[src/rtl/tpum_apb_master.sv]
// tpum_apb_master
//   APB initiator for the triple-PUM register file. Accepts one command at a
//   time (start address, direction, word count) and issues that many
//   back-to-back APB transfers at consecutive word addresses. Write data
//   arrives on a valid/ready stream; read data leaves on a valid/ready stream.
//
// Ports
//   clk, rst_n                        clock, async active-low reset
//   cmd_valid/cmd_ready               command handshake (ready only in IDLE)
//   cmd_write, cmd_addr, cmd_len      direction, byte start address, word count
//   wr_valid/wr_ready, wr_data        write-data stream (ready only in WAIT_W)
//   rd_valid/rd_ready, rd_data,
//   rd_last                           read-data stream, last marks final word
//   psel, penable, pwrite, paddr,
//   pwdata, prdata, pready, pslverr   APB initiator port
//   busy                              command in progress
//   done, err                         one-cycle completion / abort pulses
module tpum_apb_master #(
  parameter int ADDR_W  = 32,
  parameter int DATA_W  = 32,
  parameter int TIMEOUT = 256
) (
  input  logic              clk,
  input  logic              rst_n,
  input  logic              cmd_valid,
  output logic              cmd_ready,
  input  logic              cmd_write,
  input  logic [ADDR_W-1:0] cmd_addr,
  input  logic [6:0]        cmd_len,
  input  logic              wr_valid,
  output logic              wr_ready,
  input  logic [DATA_W-1:0] wr_data,
  output logic              rd_valid,
  input  logic              rd_ready,
  output logic [DATA_W-1:0] rd_data,
  output logic              rd_last,
  output logic              psel,
  output logic              penable,
  output logic              pwrite,
  output logic [ADDR_W-1:0] paddr,
  output logic [DATA_W-1:0] pwdata,
  input  logic [DATA_W-1:0] prdata,
  input  logic              pready,
  input  logic              pslverr,
  output logic              busy,
  output logic              done,
  output logic              err
);

  localparam logic [2:0] S_IDLE   = 3'd0;
  localparam logic [2:0] S_WAIT_W = 3'd1;
  localparam logic [2:0] S_SETUP  = 3'd2;
  localparam logic [2:0] S_ACCESS = 3'd3;
  localparam logic [2:0] S_RESP   = 3'd4;

  // TIMEOUT-1 is the largest value the counter ever has to hold.
  localparam int TW = $clog2(TIMEOUT);

  logic [2:0]    state;
  logic [6:0]    remaining;
  logic [TW-1:0] tcnt;

  assign cmd_ready = (state == S_IDLE);
  assign wr_ready  = (state == S_WAIT_W);

  // paddr doubles as the running beat address; it simply holds in IDLE.
  always_ff @(posedge clk or negedge rst_n) begin
    if (!rst_n) begin
      state     <= S_IDLE;
      remaining <= '0;
      tcnt      <= '0;
      psel      <= 1'b0;
      penable   <= 1'b0;
      pwrite    <= 1'b0;
      paddr     <= '0;
      pwdata    <= '0;
      rd_data   <= '0;
      rd_valid  <= 1'b0;
      rd_last   <= 1'b0;
      busy      <= 1'b0;
      done      <= 1'b0;
      err       <= 1'b0;
    end else begin
      done <= 1'b0;
      err  <= 1'b0;
      case (state)
        S_IDLE: begin
          if (cmd_valid) begin
            pwrite    <= cmd_write;
            paddr     <= cmd_addr & ~ADDR_W'(3);
            remaining <= cmd_len;
            if (cmd_len == 7'd0) begin
              done <= 1'b1;
            end else begin
              busy <= 1'b1;
              if (cmd_write) begin
                state <= S_WAIT_W;
              end else begin
                psel  <= 1'b1;
                state <= S_SETUP;
              end
            end
          end
        end

        S_WAIT_W: begin
          if (wr_valid) begin
            pwdata <= wr_data;
            psel   <= 1'b1;
            state  <= S_SETUP;
          end
        end

        S_SETUP: begin
          penable <= 1'b1;
          tcnt    <= '0;
          state   <= S_ACCESS;
        end

        S_ACCESS: begin
          if (pready) begin
            psel    <= 1'b0;
            penable <= 1'b0;
            if (pslverr) begin
              err   <= 1'b1;
              busy  <= 1'b0;
              state <= S_IDLE;
            end else if (pwrite) begin
              remaining <= remaining - 7'd1;
              paddr     <= paddr + ADDR_W'(4);
              if (remaining == 7'd1) begin
                done  <= 1'b1;
                busy  <= 1'b0;
                state <= S_IDLE;
              end else begin
                state <= S_WAIT_W;
              end
            end else begin
              rd_data  <= prdata;
              rd_valid <= 1'b1;
              rd_last  <= (remaining == 7'd1);
              state    <= S_RESP;
            end
          end else if (tcnt == TW'(TIMEOUT - 1)) begin
            // pready has priority above, so this only fires on a real stall
            psel    <= 1'b0;
            penable <= 1'b0;
            err     <= 1'b1;
            busy    <= 1'b0;
            state   <= S_IDLE;
          end else begin
            tcnt <= tcnt + TW'(1);
          end
        end

        S_RESP: begin
          if (rd_ready) begin
            rd_valid  <= 1'b0;
            rd_last   <= 1'b0;
            remaining <= remaining - 7'd1;
            paddr     <= paddr + ADDR_W'(4);
            if (remaining == 7'd1) begin
              done  <= 1'b1;
              busy  <= 1'b0;
              state <= S_IDLE;
            end else begin
              psel  <= 1'b1;
              state <= S_SETUP;
            end
          end
        end

        default: begin
          psel    <= 1'b0;
          penable <= 1'b0;
          busy    <= 1'b0;
          state   <= S_IDLE;
        end
      endcase
    end
  end

endmodule

[config.mk]
export PLATFORM = asap7
export DESIGN_NAME = tpum_apb_master
export DESIGN_NICKNAME = d
export VERILOG_FILES = /design/src/rtl/tpum_apb_master.sv
export SDC_FILE = /design/constraint.sdc
export NUM_CORES = 1
export LEC_CHECK = 0
export BUFFER_PORTS_ARGS = -buffer_cell BUFx4_ASAP7_75t_R
export CAP_MARGIN = 20
export CORE_ASPECT_RATIO = 0.75
export CORE_MARGIN = 0.5
export CORE_UTILIZATION = 35
export CORNER = BC
export CTS_BUF_LIST = BUFx8_ASAP7_75t_R BUFx16f_ASAP7_75t_R
export CTS_CLUSTER_DIAMETER = 25
export DETAILED_ROUTE_END_ITERATION = 10
export PLACE_DENSITY = 0.66
export SLEW_MARGIN = 25
export SYNTH_ARGS = -nofsm -noshare
export SYNTH_HDL_FRONTEND = slang
export SYNTH_SLANG_ARGS = --single-unit
[constraint.sdc]
# times in ps, capacitances in fF
create_clock -name clk -period 405 [get_ports clk]
set_input_delay 81 -clock clk [delete_from_list [all_inputs] [get_ports clk]]
set_output_delay 81 -clock clk [all_outputs]
set_load 5 [all_outputs]
==> impl_metrics.tcl <==
set metrics [dict create \
    drc 0 \
    p_leak_nw 66.5 \
    setup_viol_count_final 0 \
    ys_seq_elements 120 \
    setup_tns_ps 0 \
    drive_above_1_share_pct 35.5 \
    dp_hpwl_mm 1.62 \
    max-cap-violations 0 \
    crit_arrival_ps 346 \
    start_kind "flip-flop" \
    wl_mm 2.32 \
    async_reset_ff_share_pct 100 \
    ios 217 \
    grt_pass1_wl_mm 3.61 \
    crit_chain "INVx1, AOI211x1, AO221x1, BUFx6f, AO21x1, AOI22x1" \
    status "finished, violations left" \
    yosysWarnings 1 \
    startpoint "state[2]$_DFFE_PN0P_" \
    clkTransAtPathRegs_ps 9 \
    n_antenna_cell 0 \
    grtUsageTotal_pct 9.16 \
    min_path_type "primary input to async pin" \
    slowest_stage "AO221x1" \
    clockBufferDepth 2 \
    cp_max_fo 20 \
    cts_tree "built" \
    yosysTopAreaCellShare_pct 47.3 \
    layout_common_cells "BUFx4 (212), INVx1 (133), DFFASRHQNx1 (120), TIEHIx1 (120), AO21x1 (116)" \
    worst_setup_path_end_kind "flip-flop" \
    period_needed_ps 306 \
    h-tree-depth 4 \
    skew_ps 5.02 \
    crit_family "compound AO/OA/AOI/OAI gates" \
    drt_first_pass_iters 4 \
    vias_per_cell 6.88 \
    maxSlewViolCount 88 \
    crit_type "flip-flop to flip-flop" \
    cp.required_ps 445 \
    vias 7828 \
    fin_cells 1137 \
    grt_pass1_vias 7229 \
    clkSinkCount 120 \
    power_density_nw_per_um2 24700 \
    wl_m3_mm 1.01 \
    wl_m2_um 925 \
    place_inst 1105 \
    areaGrowthSynthToFinish_pct 35.0 \
    cts_resized 0 \
    grt_max_degree 117 \
    slew-limit-headroom_pct -67.5 \
    die_x_um 20.1 \
    die_h_um 15.4 \
    final_common_cell "BUFx4" \
    hold_buffers 0 \
    root_buffer "BUFx8" \
    portBuffers 212 \
    synth-main-ff-cell "DFFASRHQNx1" \
    finalCritPeriodShare_pct 75.6 \
    grt_setup_unrepaired "false" \
    synth_area_um2 96.1 \
    worst-path-buf-inv 2 \
    design.die.area_um2 309 \
    r2r_start "state[2]$_DFFE_PN0P_" \
    wl_m4_um 233 \
    coreArea_um2 273 \
    tightestPinTransition_ps 536 \
    hold_viol_final 0 \
    synth_cell_type_count 40 \
    ys_seq_area_share_pct 47.3 \
    row_count 53 \
    syn_area_per_cell_um2 0.136 \
    routabilityCongestion 0.561 \
    fmax_mhz 3270 \
    worst_slack_ps 98.7 \
    nets 1129 \
    max_stage_delay_ps 75 \
    yosys.area.top_type "DFFASRHQNx1" \
    clk_latency_ps 59 \
    grt_overflow 0 \
    drtIter0Drc 167 \
    post_drt_wl_per_cell_um 2.04 \
    synthCells 705 \
    post-place-ws_ps 104 \
    start_util_pct 35.2 \
    irDropWorstVdd_uv 6410 \
    violations "max-slew violations" \
    netlist_top_cells_area "DFFASRHQNx1 (47%), AO21x1 (11%), AND2x2 (6.4%), INVx1 (5.9%), OR3x1 (3.0%)" \
    cts_setup_buffers 0 \
    cts_buffers 17 \
    postRouteAntennaNets 0 \
]
==> cells in the mapped netlist, types with 10 or more instances <==
cell type    number
OR3x1            33
OAI21x1          10
AO22x1           12
BUFx3            10
OR4x1            22
OA21x2           19
BUFx2            32
AO21x1          116
INVx1           129
AND3x1           14
OR2x2            14
AOI22x1          17
AO32x1           11
DFFASRHQNx1     120
AND2x2           70
AOI21x1          13
OAI22x1          11
==> flip-flops by register name, summed over array words and instances, names as in the netlist, 3 cells and up <==
signal,cells
pwdata,32
paddr,30
rd_data,32
state,3
tcnt,8
remaining,7
==> layer usage <==
layer  GRT usage, %  vias up
M1                -     2892
M2             22.1     4240
M3             16.3      525
M4             3.50      169
M5             3.48        2
M6                0        0
M7                0        -
==> kinds of logic (layout without fill, tap and decap cells) <==
family / Yosys count / after routing / synth area share [%]
compound gates: 229 / 229 / 25.7
simple gates: 182 / 182 / 17.6
buf+inv: 172 / 378 / 9.36
flops: 120 / 120 / 47.3
other cells: 2 / 122 / 0.0910
==> through the flow <==
stage / power (mW) / hold WS (ps) / instance area (µm²) / utilization [%]
3_5_place_dp: 2.58 / 39.9 / 123 / 45.2
6_report: 3.20 / 19.5 / 130 / 47.6
5_1_grt: 3.30 / 16.2 / 130 / 47.6
3_3_place_gp: 2.57 / 39.7 / 123 / 45.2
2_1_floorplan: 2.13 / 37.6 / 101 / -
4_1_cts: 3.21 / 16.8 / 130 / 47.6
==> final timing paths <==
path / to / slack (ps) / depth (start not counted)
max: paddr[20]$_DFFE_PN0P_ / 99 / 6
min: paddr[5]$_DFFE_PN0P_ / 20 / 1
max reg2reg: paddr[20]$_DFFE_PN0P_ / 99 / 6
min reg2reg: tcnt[7]$_DFFE_PN0P_ / 41 / 1
max in group asynchronous: rd_data[15]$_DFFE_PN0P_ / 197 / 2
min in group clk: rd_valid$_DFFE_PN0P_ / 35 / 2
==> power breakdown <==
part	switching, mW	internal, mW
logic	0.903	0.786
registers	0.163	0.721
clock network	0.218	0.408
==> final cells by class <==
| class | count | area [µm²] |
|---|---|---|
| well taps | 106 | 3.09 |
| clock buffers | 19 | 5.66 |
| repair buffers | 217 | 22.2 |
| flip-flops and latches | 120 | 45.5 |
| clock inverters | 13 | 0.773 |
| multi-input cells | 411 | 41.6 |
| inverters | 129 | 5.64 |
| fillers | 1444 | 143 |
| tie cells | 122 | 5.34 |
(Power assumes the default switching activity.)
